<file path="config.mk">
export PLATFORM = asap7
export DESIGN_NAME = bin2bcd_seq
export DESIGN_NICKNAME = d
export VERILOG_FILES = /design/src/rtl/bin2bcd_seq.sv
export SDC_FILE = /design/constraint.sdc
export NUM_CORES = 1
export LEC_CHECK = 0
export ABC_AREA = 1
export BUFFER_PORTS_ARGS = -buffer_cell BUFx2_ASAP7_75t_R
export CORE_MARGIN = 0.75
export CORE_UTILIZATION = 35
export CORNER = TC
export DETAILED_ROUTE_END_ITERATION = 10
export MAX_ROUTING_LAYER = M5
export PLACE_DENSITY = 0.61
export SYNTH_ARGS = -nofsm -noshare
export SYNTH_HDL_FRONTEND = slang
export SYNTH_SLANG_ARGS = --single-unit
</file>
<file path="constraint.sdc">
# times in ps, capacitances in fF
create_clock -name clk -period 290 [get_ports clk]
set_clock_uncertainty 15 [all_clocks]
set_input_delay 29 -clock clk [delete_from_list [all_inputs] [get_ports clk]]
set_output_delay 29 -clock clk [all_outputs]
set_load 1 [all_outputs]
</file>
<file path="src/rtl/bin2bcd_seq.sv">
// bin2bcd_seq: sequential shift-and-add-3 binary to BCD converter with leading-zero mask
module bin2bcd_seq #(
  parameter int WIDTH  = 8,
  parameter int DIGITS = 3
) (
  input  logic                  clk,
  input  logic                  rst,
  input  logic                  start,
  input  logic [WIDTH-1:0]      bin_in,
  output logic                  busy,
  output logic                  done,
  output logic [4*DIGITS-1:0]   bcd_out,
  output logic [DIGITS-1:0]     lz_mask
);
  localparam int CW = $clog2(WIDTH + 1);
  localparam int SW = 4 * DIGITS + WIDTH;
  typedef enum logic {IDLE, CONV} state_t;
  state_t              state_q;
  logic [SW-1:0]       sr_q, sr_d;
  logic [CW-1:0]       cnt_q;
  logic [4*DIGITS-1:0] adj;
  logic [DIGITS-1:0]   lz_d;
  logic                zero_run;
  always_comb begin
    adj = sr_q[SW-1:WIDTH];
    for (int i = 0; i < DIGITS; i++)
      adj[4*i+:4] = (sr_q[WIDTH+4*i+:4] >= 4'd5) ? sr_q[WIDTH+4*i+:4] + 4'd3 : sr_q[WIDTH+4*i+:4];
    sr_d = {adj, sr_q[WIDTH-1:0]} << 1;
    // walk down from the top digit; units digit is never blanked
    lz_d = '0;
    zero_run = 1'b1;
    for (int i = DIGITS - 1; i >= 1; i--) begin
      zero_run = zero_run && (sr_d[WIDTH+4*i+:4] == 4'd0);
      lz_d[i] = zero_run;
    end
  end
  always_ff @(posedge clk) begin
    if (rst) begin
      state_q <= IDLE;
      busy    <= 1'b0;
      done    <= 1'b0;
      bcd_out <= '0;
      lz_mask <= {{(DIGITS-1){1'b1}}, 1'b0};
      sr_q    <= '0;
      cnt_q   <= '0;
    end else begin
      done <= 1'b0;
      if (state_q == IDLE) begin
        if (start) begin
          sr_q    <= {{(4*DIGITS){1'b0}}, bin_in};
          cnt_q   <= CW'(WIDTH);
          state_q <= CONV;
          busy    <= 1'b1;
        end
      end else begin
        sr_q  <= sr_d;
        cnt_q <= cnt_q - CW'(1);
        if (cnt_q == CW'(1)) begin
          state_q <= IDLE;
          busy    <= 1'b0;
          done    <= 1'b1;
          bcd_out <= sr_d[SW-1:WIDTH];
          lz_mask <= lz_d;
        end
      end
    end
  end
endmodule
</file>
# Word level (Yosys, flattened, before mapping)
# Index checks and enable logic that the tools add are counted.
# classes
eq_ne	2
add_sub_neg	4
magnitude_cmp	3
n_reduce_logical	8
mux	14
bitwise	1
# ops
operator	n
$mux W20	2
$mux W4	4
$ge A4 B3 Y1 const B	3
$add A4 B2 Y4 const B	2
$logic_not A4 Y1	2
$mux W1	7
$eq A4 B1 Y1 const B	1
$reduce_and A2 Y1	2
$reduce_or A2 Y1	2
$sub A4 B1 Y4 const B	1
$add A3 B2 Y3 const B	1
$mux W3	1
$ne A2 B1 Y1 const B	1
$reduce_bool A2 Y1	1
$logic_and A1 B1 Y1	1
$not A1 Y1	1
# word_totals
output_inout_bits	17
word_cells	40
inputBits	11
ff_bits	41

# Longest topological paths before layout
# Gate-level depths: netlist of the first run.
# logic_depth
depth_word	4
mapped_depth	7
mapped_depth_nobuf	7

# Least setup slack after synthesis of the first run
# OpenSTA, ideal clock, no wires.
# synth_timing
path_type	flip-flop to flip-flop
from	register sr_q[17]
to	register sr_q[19]
path_buffers	0
path_stages_with_launch	8
t_arrival_ps	187.6
setup_ps	17.7
synth_period_minus_slack_ps	220.4
path_slack_ps	69.6
required_time_ps	257.3
cell_sequence	DFFHQNx1 NAND2x2 AND2x2 INVx1 OAI21x1 INVx1 AO21x1 AND2x2
# synth_between
elab_chain_cells	3
elab_cells_between_ends	4
classes_between	add/sub (1); order compare (1); mux (2)
# synth_rtl
item	line_no	rtl
start: declaration	19	logic [SW-1:0] sr_q, sr_d;
start signal: assignment	50	sr_q <= {{(4*DIGITS){1'b0}}, bin_in};
start signal: assignment	56	sr_q <= sr_d;
$ge A4 B3 Y1 or $add A3 B2 Y3 (tied branches)	27	adj[4*i+:4] = (sr_q[WIDTH+4*i+:4] >= 4'd5) ? sr_q[WIDTH+4*i+:4] + 4'd3 : sr_q[WIDTH+4*i+:4];
$mux W3 *	27	
$mux W20 *	48	if (state_q == IDLE) begin
# Mark *: on every way between the ends. The rest lies on a longest branch, timed or not.
# A chain may end at the register's enable or synchronous reset.

# Worst setup path in the final report of the first run
# layout_timing
from	register state_q
to	register cnt_q[3]
# layout_between
elab_chain_cells	1
elab_cells_between_ends	2
classes_between	mux (1); reduce/logical (1)
# layout_rtl
item	line_no	rtl
start: declaration	18	state_t state_q;
start signal: assignment	39	state_q <= IDLE;
start signal: assignment	52	state_q <= CONV;
start signal: assignment	59	state_q <= IDLE;
$mux W4 or $reduce_bool A2 Y1 (tied branches)	-	
end signal: assignment	51	cnt_q <= CW'(WIDTH);
end signal: assignment	57	cnt_q <= cnt_q - CW'(1);
end: declaration	20	logic [CW-1:0] cnt_q;
# Parallel ways exist; a longest one is shown, timed or not.

==> results of run 1 <==
==> power groups by stage <==
stage	sequential, mW	clock, mW	combinational, mW
final	0.175	0.104	0.0380
after global routing	0.175	0.110	0.0402
after CTS	0.175	0.105	0.0383
after detailed placement	0.183	0	0.0371
after global placement	0.183	0	0.0370
after floorplan	0.182	0	0.0322
==> Yosys cell counts <==
master                count  area, um2
OA21x2_ASAP7_75t_R        8      0.816
INVx4_ASAP7_75t_R         1     0.0875
NOR2x2_ASAP7_75t_R        1      0.146
DFFHQNx1_ASAP7_75t_R     41       12.0
AOI211x1_ASAP7_75t_R      1      0.175
NOR2x1_ASAP7_75t_R       14       1.22
XOR2x2_ASAP7_75t_R        4      0.642
AND3x2_ASAP7_75t_R        1      0.102
BUFx3_ASAP7_75t_R         4      0.350
OR3x1_ASAP7_75t_R         2      0.175
OAI22x1_ASAP7_75t_R       1      0.146
AND2x2_ASAP7_75t_R       14       1.22
TIELOx1_ASAP7_75t_R       1     0.0437
INVx1_ASAP7_75t_R        43       1.88
XOR2x1_ASAP7_75t_R        1      0.175
AO22x2_ASAP7_75t_R       10       1.46
AOI21x1_ASAP7_75t_R       9       1.05
BUFx2_ASAP7_75t_R         3      0.219
NOR3x2_ASAP7_75t_R        1      0.292
INVx2_ASAP7_75t_R         3      0.175
OA211x2_ASAP7_75t_R       3      0.350
AND3x1_ASAP7_75t_R        6      0.525
NAND3x1_ASAP7_75t_R       3      0.481
BUFx6f_ASAP7_75t_R        2      0.292
NOR3x1_ASAP7_75t_R        1      0.160
OAI21x1_ASAP7_75t_R       8      0.933
NAND2x1_ASAP7_75t_R       5      0.437
BUFx4f_ASAP7_75t_R        1      0.117
AND2x4_ASAP7_75t_R        8       1.17
AO22x1_ASAP7_75t_R       11       1.44
AO21x1_ASAP7_75t_R       13       1.14
NAND2x2_ASAP7_75t_R       2      0.292
==> flip-flops by register name, indices dropped and copies added (netlist names) <==
register,flops
state_q,1
done,1
cnt_q,4
lz_mask,2
busy,1
sr_q,20
bcd_out,12
==> path summary, 6_finish.rpt <==
| path | cells past startpoint | end | start | slack (ps) |
|---|---|---|---|---|
| hold reg to reg | 1 | bcd_out[2] | bcd_out[2] | 35 |
| setup reg to reg | 5 | cnt_q[3] | state_q | 30 |
| setup / recovery | 5 | cnt_q[3] | state_q | 30 |
| hold / removal | 4 | sr_q[3] | bin_in[3] | 8 |
==> what timing repair did <==
| action | CTS | global route |
|---|---|---|
| hold buffers | 6 | 0 |
| endpoints found under the setup margin | 0 | 0 |
| endpoints found under the hold margin | 4 | 0 |
==> stage by stage <==
| stage | instances | total power, mW | setup WS (ps) | hold slack, ps | area (um2) |
|---|---|---|---|---|---|
| after CTS | 327 | 0.319 | 28.9 | 6.67 | 34.2 |
| after global placement | 313 | 0.220 | 36.4 | 36.9 | 33.0 |
| after detailed placement | 313 | 0.220 | 32.5 | 37.2 | 33.0 |
| final | 327 | 0.317 | 29.7 | 8.05 | 34.2 |
| after global routing | 327 | 0.326 | 19.0 | 3.92 | 34.2 |
| after floorplan | 226 | 0.214 | 69.6 | 24.8 | 29.7 |
==> area by class of cell <==
type | instances | area, um2 | area share (%)
timing repair buffer | 37 | 2.77 | 8.09
inverter | 47 | 2.14 | 6.26
tie | 1 | 0.0437 | 0.128
multi-input combinational | 127 | 14.6 | 42.5
clock buffer | 8 | 0.846 | 2.47
sequential | 41 | 12.0 | 34.9
tap | 66 | 1.92 | 5.62
==> cell usage in the layout, fill, tap and decap left out, types with 2 or more instances in the layout <==
| master | n |
|---|---|
| AND3x1_ASAP7_75t_R | 6 |
| INVx1_ASAP7_75t_R | 43 |
| NAND3x1_ASAP7_75t_R | 3 |
| OA211x2_ASAP7_75t_R | 3 |
| AO22x1_ASAP7_75t_R | 11 |
| NOR2x1_ASAP7_75t_R | 14 |
| BUFx10_ASAP7_75t_R | 2 |
| AND2x4_ASAP7_75t_R | 8 |
| BUFx2_ASAP7_75t_R | 38 |
| AO21x1_ASAP7_75t_R | 13 |
| AOI21x1_ASAP7_75t_R | 9 |
| AND2x2_ASAP7_75t_R | 14 |
| OAI21x1_ASAP7_75t_R | 8 |
| DFFHQNx1_ASAP7_75t_R | 41 |
| OA21x2_ASAP7_75t_R | 8 |
| AO22x2_ASAP7_75t_R | 10 |
| XOR2x2_ASAP7_75t_R | 4 |
| BUFx3_ASAP7_75t_R | 5 |
| NAND2x2_ASAP7_75t_R | 2 |
| OR3x1_ASAP7_75t_R | 2 |
| NAND2x1_ASAP7_75t_R | 5 |
| INVx2_ASAP7_75t_R | 3 |
==> worst register-to-register path: stages (launching register included) <==
cell and delay (ps):
DFFHQNx1_ASAP7_75t_R 85, INVx2_ASAP7_75t_R 38, NOR2x1_ASAP7_75t_R 32, BUFx3_ASAP7_75t_R 35, AO21x1_ASAP7_75t_R 28, NOR3x1_ASAP7_75t_R 14
==> cells by family (layout without fill, tap and decap cells) <==
| group | count (synthesis) | count (layout) |
|---|---|---|
| flip-flops | 41 | 41 |
| other | 1 | 1 |
| buffers and inverters | 57 | 92 |
| XOR/XNOR | 5 | 5 |
| AO/OA/AOI/OAI | 64 | 64 |
| AND/OR/NAND/NOR | 58 | 58 |
==> routing by layer <==
metal / wire length, um / up-vias
M1: - / 787
M2: 225 / 933
M7: 0 / -
M5: 10 / 0
M3: 205 / 56
M4: 28 / 15
M6: 0 / 0
==> results by stage, run 1 <==
Run status:
- The run finished with clean final reports.

STA:
- For the pin with the worst max-slew slack, the measured transition is 73.0 ps.
- The final setup TNS is 0 ps.
- In this run the tightest slew margin relative to its limit is 77.2%.
- Timing would allow up to 3840 MHz.
- The minimum clock period after layout is 260 ps.
- The final number of hold-violating endpoints is 0.
- The final worst-path cycle share is 89.8%.
- The final-report max-slew violation count came to 0.
- Setup repair after global routing left no endpoint under its margin.
- Setup violations remaining at the end of the flow were counted as 0.

Synthesis:
- The synthesized-area fraction occupied by ao, oa, aoi and oai cells is 25.3%.
- The synthesized netlist occupies a cell area of 29.7 um2.
- The number of nets handed over by synthesis was 237.
- The sequential area share after synthesis is 40.3%.
- The arithmetic-cell share of the synthesized area counting full adders, half adders and majority gates is 0%.
- The count of cell types in the netlist is 32.
- The count of state elements after synthesis is 41.
- The mean post-synth cell area is 0.131 um2.
- The synthesis warning total is 1.
- The synthesized netlist devotes 2.75% of its cell area to XOR and XNOR gates.
- After synthesis, the largest family of logic cells by area is compound AO/OA/AOI/OAI gates.
- Of the total synthesized cell area, the portion taken by AND, OR, NAND and NOR gates is 21.0%.
- The gate count after technology mapping is 226.

Clocking:
- The H-tree was split into 2 levels.
- At the later pin of the worst-skew pair, clock insertion delay measures 54 ps.
- The buffer count from post-CTS setup fixing is 0.
- The number of gates resized after CTS is 0.
- The tree is rooted in a BUFx2_ASAP7_75t_R.
- In this run, CTS created clock tree buffers numbering 5.
- The maximum root-to-sink buffer count is 2.
- Clock-pin slew was measured on the worst setup and hold paths at 36 ps.
- The clock drives 41 sinks.
- TritonCTS built the clock tree.

Floorplanning:
- The floorplan step defined a core boundary enclosing 81.8 um2.
- The floorplan die width is 10.7 um.
- The floorplan has 33 rows.
- The number of top-level design ports is 28.
- The die covers 115 um2.
- The height of the chip is 10.7 um.
- The initial utilization of the core area, before any placement, comes to 36.3%.

Power and ir drop:
- The cell internal power dissipation is 239 uW.
- The largest vdd supply drop is 2.48 mV.
- The total power density per cell area is 9260 nW/um2.
- The share of power burned in registers is 55.3%.
- The leakage power is 31.9 nW.
- The fraction of power spent switching nets is 24.5%.
- The share of power burned in combinational logic is 12.0%.
- Per report_power, the clock group accounts for 32.7% of the total.
- The switching power is 77.7 uW.

GRT:
- The via count of the first global-routing pass is 1,724.
- In the global route stage, M3 resource usage came out at 10.1%.
- Global routing finished with a remaining overflow of 0.
- The M2 routing resource usage after global routing is 13.4%.
- The most heavily used metal layer in global routing is M2.
- In the global route stage, M4 resource usage came out at 1.91%.
- The pin count of the biggest net entering global routing is 23.
- Across every metal layer, demand over resource in global routing totals 7.10%.
- The global-route wire length before repair is 787 um.

Placement:
- The wire-length estimate of the detail-placed layout is 362 um.
- The number of port buffers is 26.
- Routability-driven placement finished with a final weighted congestion of 0.574.

Final layout:
- The layout overhead on the synthesized area is 15.4%.
- The final core utilization is 41.9%.
- After filler insertion, the fill cell instance count of the layout stands at 421.
- After the last flow step, the layout net total stands at 271.
- The repair_antennas step left the layout with diodes totalling 0.
- Cells with a size suffix above 1 make up 38.7% of the layout.

Run:
- The tool flagged a number of max-cap violations equal to 0.

Setup path:
- STA puts the critical path data required time at 314 ps.
- The endpoint arrival time on the critical path is 285 ps.
- The critical path buffer and inverter count is 2.
- Among all stages on the critical path, the largest delay is contributed by DFFHQNx1_ASAP7_75t_R.
- Walking the worst path, the cells encountered are INVx2 > NOR2x1 > BUFx3 > AO21x1 > NOR3x1.
- Grouping stages by cell kind, the critical path spends the most delay in flip-flops.
- For this run, the slowest stage of the critical path takes 85 ps.
- The critical path class is reg -> reg.
- Along the worst path, the maximum fanout reaches 11.
- The worst setup path is captured at a register.
- The worst setup path is launched from a register.

Routing:
- The initial DRC count is 25.
- The residual DRC count is 0.
- The final route contains 1,791 vias.
- In the routed layout, each cell is associated on average with a via count of 5.48.
- The first-pass detailed-route iteration total is 3.
- The count of nets left with antenna violations once routing finished came out at 0.
- After detailed routing, the average wire length per cell comes to 1.44 um.
- The sum of routed wire length over all layers is 471 um.

Hold path:
- The path class of the lowest-slack min-delay path is in -> reg.
(Power assumes the default switching activity.)
==> run 2: changes to the inputs <==
BUFFER_PORTS_ARGS = -buffer_cell BUFx4_ASAP7_75t_R   (was -buffer_cell BUFx2_ASAP7_75t_R)
HOLD_SLACK_MARGIN = 12.0   (was unset)
==> run 2 against run 1 <==
Count of clock-buffer cells in the layout unchanged; maximum frequency fell by 2.1%; critical path type unchanged; worst hold slack gained 7.1 ps; global-route usage down 0.15 points.
==> results by stage, run 2 (synthesis results as in run 1) <==
Floorplanning:
- The starting utilization of the core area is 36.3% (unchanged).
- The die area is 115 um2 (unchanged).
- The number of standard-cell rows in the floorplan is 33 (unchanged).
- The height of the chip came to 10.7 um (unchanged).
- The floorplan die width is 10.7 um (unchanged).
- The number of top-level design ports is 28 (unchanged).
- The placeable core region is 81.8 um2 (unchanged).

Placement:
- The placed wire-length estimate is 352 um (-2.8%).
- The final estimated routing congestion in global placement is 0.594 (+3.5%).
- The number of port buffers is 26 (unchanged).
- The cell count after placement is 312 (-0.32%).

Setup path:
- The terminus of the critical flop-to-flop path is sr_q[14].
- The worst flop-to-flop path startpoint is state_q.
- The count of cells along the worst register-to-register path was 5 (unchanged).
- Among the stages of the critical path, the cell type that occurs most often is NOR2x1_ASAP7_75t_R.
- The endpoint arrival time on the critical path is 301 ps (+16 ps).
- The biggest fanout along the worst timing path is 15 (+4).
- The critical path buffer and inverter count is 2 (unchanged).
- The setup slack on the worst flop-to-flop path came to 24 ps (-5 ps).
- The critical path class is reg -> reg.
- STA classifies the critical path startpoint as a register.
- The slowest library cell on the worst path is DFFHQNx1_ASAP7_75t_R.
- The required time at the worst-slack endpoint is 325 ps (+11 ps).
- STA classifies the critical path endpoint as a register.
- The family of cells with the greatest summed delay on the critical path is flip-flops.
- The largest stage delay on the critical path was 81 ps (-4 ps).
- The critical path goes through INVx2 > NOR2x1 > INVx1 > NOR2x1 > OA21x2.

STA:
- The pin slew with the least headroom to its limit is 106 ps (+33.0 ps).
- The maximum clock frequency was 3760 MHz (-2.1%).
- The final number of hold-violating endpoints is 0 (unchanged).
- The minimum clock period after layout is 266 ps (+5.49 ps).
- The remaining max-slew budget at the tightest pin is 66.9% (-10 points).
- The number of setup violations in the final report was 0 (unchanged).
- The final-report max-slew violation count is 0 (unchanged).
- The final setup TNS is 0 ps (unchanged).
- Setup repair after global routing left no endpoint under its margin.
- The final worst-path cycle share is 91.6% (+1.9 points).

Clocking:
- The total clock buffers created by CTS is 5 (unchanged).
- The CTS clock-pin slew for the worst setup and hold paths is 43 ps (+7 ps).
- The clock sink count is 41 (unchanged).
- TritonCTS built the clock tree.
- The maximum root-to-sink buffer count is 2 (unchanged).
- The cell sitting at the root of the clock tree is a BUFx2_ASAP7_75t_R.
- The clock latency on the worst-skew pair is 56 ps (+2 ps).
- The depth of the CTS H-tree is 2 (unchanged).

Routing:
- The M4 routed wirelength is 27 um (-3.6%).
- The initial DRC count came to 28 (+12%).
- The average wire per cell in the routed design is 1.42 um (-1.8%).
- The detailed-routed wire length on M3 came to 216 um (+5.4%).
- The sum of routed wire length over all layers is 467 um (-0.85%).
- The final antenna-violating net count is 0 (unchanged).
- The first-pass detailed-route iteration total was 2 (-1).
- The routed via count is 1,822 (+1.7%).
- The length of routed wiring on M2 is 212 um (-5.8%).
- The residual DRC count came to 0 (unchanged).
- The via count normalized by instance count is 5.52 (+0.81%).

Power and ir drop:
- The total power density per cell area is 9920 nW/um2 (+7.2%).
- The largest vdd supply drop came to 3.65 mV (+47%).
- The leakage power is 34.7 nW (+9.0%).

GRT:
- The M3 global-route usage is 10.5% (+0.33 points).
- In this run the most used layer during global routing was M2.
- The via count of the first global-routing pass is 1,700 (-1.4%).
- The M4 layer usage reported by global route is 1.62% (-0.29 points).
- The remaining global-route overflow is 0 (unchanged).
- The global-route wire length before repair is 764 um (-2.9%).
- The combined global-route utilization of all metal layers is 6.94% (-0.15 points).
- The pin count of the biggest net entering global routing is 16 (-30%).
- The M2 routing resource usage after global routing was 12.7% (-0.73 points).

Final layout:
- The layout cell share with drive strength beyond 1 was 39.4% (+0.70 points).
- The number of flip-flops in the largest register is 20 (unchanged).
- The most flop-heavy register is sr_q.
- The library cell used most frequently in the layout, excluding fill and tap cells, is INVx1_ASAP7_75t_R.
- In the layout the commonest cells are 43 x INVx1_ASAP7_75t_R, 41 x DFFHQNx1_ASAP7_75t_R, 26 x BUFx4_ASAP7_75t_R.
- The final net count is 274 (+1.1%).
- The diode insertion count for antenna repair came to 0 (unchanged).
- From synthesis to final layout, the design area changed by 19.9%.
- The largest registers in the layout are sr_q x20, bcd_out x12, cnt_q x4.
- The number of fill cells is 407 (-3.3%).
- The filler-free cell count of the finished design is 330 (+0.92%).

Run status:
- The run finished with clean final reports.

Hold path:
- The critical hold path startpoint is bin_in[4].
- The tightest min-delay check is of the in -> reg type.
- The worst hold path cell count is 4 (unchanged).
- For hold timing, the worst endpoint is sr_q[4].

Run:
- The number of max-cap violations came to 0 (unchanged).
-- run 2: cell count changes in the layout (fill, tap and decap cells not counted) --
cell	change
BUFx4_ASAP7_75t_R	+26
BUFx2_ASAP7_75t_R	-23
BUFx24_ASAP7_75t_R	+1
BUFx3_ASAP7_75t_R	-1
-- run 2: worst max-delay path by stage --
stage,endpoint,slack [ps],cells past startpoint,from
after floorplan,sr_q[19],70,7,sr_q[17]
after global placement,sr_q[14],31,5,state_q
after detailed placement,sr_q[14],25,5,state_q
after CTS,sr_q[14],26,5,state_q
after global routing,sr_q[17],9,5,state_q
final,sr_q[14],24,5,state_q
-- run 2: area by class of cell --
cell class	count	area (um2)	share of cell area, %
Clock buffer	8	1.21	3.40
Tie cell	1	0.0437	0.123
Tap cell	66	1.92	5.41
Sequential cell	41	12.0	33.6
Multi-Input combinational cell	127	14.6	40.9
Inverter	47	2.14	6.03
Timing Repair Buffer	40	3.73	10.5
-- run 2: per-layer routing --
layer	vias up	part of all wire, %
M7	-	0
M6	0	0
M5	0	2.1
M4	11	5.8
M3	59	46
M2	959	45
M1	793	-
-- run 2: repair_timing --
item,4_1_cts,5_1_grt
resized for setup,0,0
endpoints found under the hold margin,10,4
hold buffers,7,3
setup buffers,0,0
-- run 2: worst min-delay path, stage by stage --
cell and delay (ps):
BUFx4_ASAP7_75t_R 21, AO22x1_ASAP7_75t_R 19, AO21x1_ASAP7_75t_R 18, AND2x4_ASAP7_75t_R 17
-- run 2: power breakdown --
group	internal, mW	total [mW]	switching, mW
combinational	0.0196	0.0405	0.0209
clock	0.0804	0.137	0.0569
sequential	0.172	0.175	0.00314
total	0.272	0.353	0.0809
-- run 2: through the flow --
step	power (mW)	cell area [um2]	hold slack, ps	util (%)	setup WS (ps)
6_report	0.353	35.6	15.2	43.5	24.2
2_1_floorplan	0.214	29.7	24.8	-	69.6
4_1_cts	0.354	35.3	12.8	43.2	26.0
3_5_place_dp	0.221	33.6	37.3	41.1	24.9
5_1_grt	0.363	35.6	12.3	43.5	9.08
3_3_place_gp	0.221	33.6	36.9	41.1	30.7
==> run 3: changes to the inputs <==
CORE_MARGIN = unset   (was 0.75)
SKIP_LAST_GASP = 1   (was unset)
TNS_END_PERCENT = 1   (was unset)
==> run 3 against run 2 <==
Maximum frequency up 5.1%; clock power down 40%; sequential share of layout area up 0.78 points; die area increased by 9.6%; cell count is 1.5% lower; register-to-register slack improved by 13 ps; sequential cell count stayed put; first-iteration DRC count rose by 25%; largest power group unchanged.
==> results by stage, run 3 (synthesis results as in run 1) <==
Routing:
- The average wire per cell in the routed design is 1.44 um (+1.8%).
- The via count normalized by instance count is 5.51 (-0.13%).
- The residual DRC count is 0 (unchanged).
- The sum of routed wire length over all layers came to 468 um (+0.21%).
- The initial DRC count is 35 (+25%).
- The first-pass detailed-route iteration total is 2 (unchanged).
- The final antenna-violating net count was 0 (unchanged).
- The routed via count was 1,792 (-1.6%).

GRT:
- The remaining global-route overflow came to 0 (unchanged).
- The M2 routing resource usage after global routing came to 11.3% (-1.4 points).
- In this run the most used layer during global routing was M2.
- The M4 layer usage reported by global route came to 2.18% (+0.55 points).
- The M3 global-route usage is 9.35% (-1.1 points).
- The global-route wire length before repair is 794 um (+3.9%).
- The combined global-route utilization of all metal layers came to 6.42% (-0.53 points).
- The via count of the first global-routing pass came to 1,757 (+3.4%).
- The pin count of the biggest net entering global routing is 16 (unchanged).

STA:
- The final setup TNS was 0 ps (unchanged).
- Setup repair after global routing left no endpoint under its margin.
- The final worst-path cycle share was 87.2% (-4.4 points).
- The remaining max-slew budget at the tightest pin was 75.9% (+9.0 points).
- The final-report max-slew violation count is 0 (unchanged).
- The pin slew with the least headroom to its limit is 77.1 ps (-28.8 ps).
- The minimum clock period after layout came to 253 ps (-12.8 ps).
- The maximum clock frequency came to 3950 MHz (+5.1%).
- The final number of hold-violating endpoints is 0 (unchanged).
- The number of setup violations in the final report came to 0 (unchanged).

Setup path:
- The critical path class is reg -> reg.
- The endpoint arrival time on the critical path is 281 ps (-20 ps).
- The type of element capturing the critical path is a register.
- STA classifies the critical path startpoint as a register.
- The required time at the worst-slack endpoint came to 318 ps (-7 ps).
- The biggest fanout along the worst timing path is 11 (-4).

Final layout:
- The number of fill cells is 420 (+3.2%).
- The most common library cell in the layout ignoring fill and taps is INVx1_ASAP7_75t_R.
- Compared with the post-synthesis result, the final layout area differs by 17.2%.
- The most flop-heavy register is sr_q.
- The multi-input combinational cell area came to 14.6 um2 (+0.40%).
- The filler-free cell count of the finished design is 325 (-1.5%).
- The sequential cell area in the final layout came to 12.0 um2 (unchanged).
- The layout cell share with drive strength beyond 1 is 38.6% (-0.78 points).
- The diode insertion count for antenna repair is 0 (unchanged).
- The final core utilization is 42.5% (-0.98 points).
- In the final layout, the registers with the most flip-flops are sr_q x20, bcd_out x12, cnt_q x4.
- The final net count is 271 (-1.1%).
- The library cells used most frequently in the layout, excluding fill and tap cells, are 43 x INVx1_ASAP7_75t_R, 41 x DFFHQNx1_ASAP7_75t_R, 26 x BUFx4_ASAP7_75t_R.
- The number of flip-flops in the largest register was 20 (unchanged).

Clocking:
- The depth of the CTS H-tree was 2 (unchanged).
- The clock latency on the worst-skew pair is 53 ps (-3 ps).
- The maximum root-to-sink buffer count is 2 (unchanged).
- TritonCTS built the clock tree.
- The clock sink count came to 41 (unchanged).
- The CTS clock-pin slew for the worst setup and hold paths was 35 ps (-8 ps).
- The total clock buffers created by CTS is 5 (unchanged).
- The root buffer selected by CTS is BUFx2_ASAP7_75t_R.

Power and ir drop:
- The leakage power came to 33.6 nW (-3.4%).
- The largest vdd supply drop is 2.57 mV (-29%).
- The total power density per cell area is 8560 nW/um2 (-14%).

Placement:
- The final estimated routing congestion in global placement came to 0.558 (-6.1%).
- The placed wire-length estimate is 355 um (+1.1%).
- The number of port buffers is 26 (unchanged).
- The cell count after placement is 312 (unchanged).

Floorplanning:
- The number of top-level design ports is 28 (unchanged).
- The height of the chip is 11.2 um (+4.7%).
- The number of standard-cell rows in the floorplan is 33 (unchanged).
- The die area is 126 um2 (+9.6%).
- The floorplan die width came to 11.2 um (+4.7%).
- The placeable core region is 81.8 um2 (unchanged).
- The starting utilization of the core area is 36.3% (unchanged).

Hold path:
- The path class of the lowest-slack min-delay path is in -> reg.

Run status:
- The run finished with clean final reports.

Run:
- The number of max-cap violations was 0 (unchanged).
==> run 3: changes by cell type in the layout (fill, tap and decap cells not counted) <==
cell	delta
BUFx2_ASAP7_75t_R	-3
BUFx10_ASAP7_75t_R	-1
BUFx24_ASAP7_75t_R	-1
NOR2x1_ASAP7_75t_R	-1
NOR2x2_ASAP7_75t_R	+1
==> run 3: repair_timing <==
item                                   CTS  global route
endpoints found under the hold margin    8             0
resized for setup                        0             1
setup buffers                            0             0
setup endpoints to repair                0             2
hold buffers                             7             0
==> run 3: worst paths after layout <==
| path | slack (ps) | startpoint | depth (start not counted) | to |
|---|---|---|---|---|
| setup / recovery | 37 | state_q | 5 | sr_q[9] |
| hold reg to reg | 36 | bcd_out[2] | 1 | bcd_out[2] |
| hold / removal | 15 | rst | 4 | sr_q[10] |
| setup reg to reg | 37 | state_q | 5 | sr_q[9] |
==> run 3: area by class of cell <==
type	instances	share of cell area (%)
repair buffers	37	10.1
clock buffers	6	1.64
tie cells	1	0.126
well taps	66	5.54
multi-input cells	127	42.0
flip-flops and latches	41	34.4
inverters	47	6.17
==> run 3: metrics by stage <==
stage	instance area, um2	hold slack, ps	setup slack, ps	total power, mW
6_report	34.8	15.3	37.1	0.297
5_1_grt	34.8	12.3	25.5	0.306
4_1_cts	34.7	15.1	9.89	0.300
3_5_place_dp	33.6	37.5	11.0	0.221
3_3_place_gp	33.6	36.9	15.6	0.221
2_1_floorplan	29.7	24.8	69.6	0.214
==> run 3: layer usage <==
metal / part of all wire, % / wire length [um] / vias up
M1: - / - / 785
M2: 45 / 209 / 934
M3: 46 / 213 / 58
M4: 7.3 / 34 / 15
M5: 2.4 / 11 / 0
M6: 0 / 0 / 0
M7: 0 / 0 / -
==> run 3: report_power, final <==
group          total, mW  switching, mW  internal [mW]  leakage, nW
Combinational     0.0396         0.0203         0.0192         23.9
Clock             0.0825         0.0504         0.0321        0.648
Sequential         0.175        0.00347          0.172         9.04
==> run 3: worst max-delay path: stages, from the launching register on <==
cell and delay [ps]:
DFFHQNx1_ASAP7_75t_R 88, INVx2_ASAP7_75t_R 36, BUFx3_ASAP7_75t_R 38, OR3x1_ASAP7_75t_R 34, AOI21x1_ASAP7_75t_R 12, BUFx2_ASAP7_75t_R 19
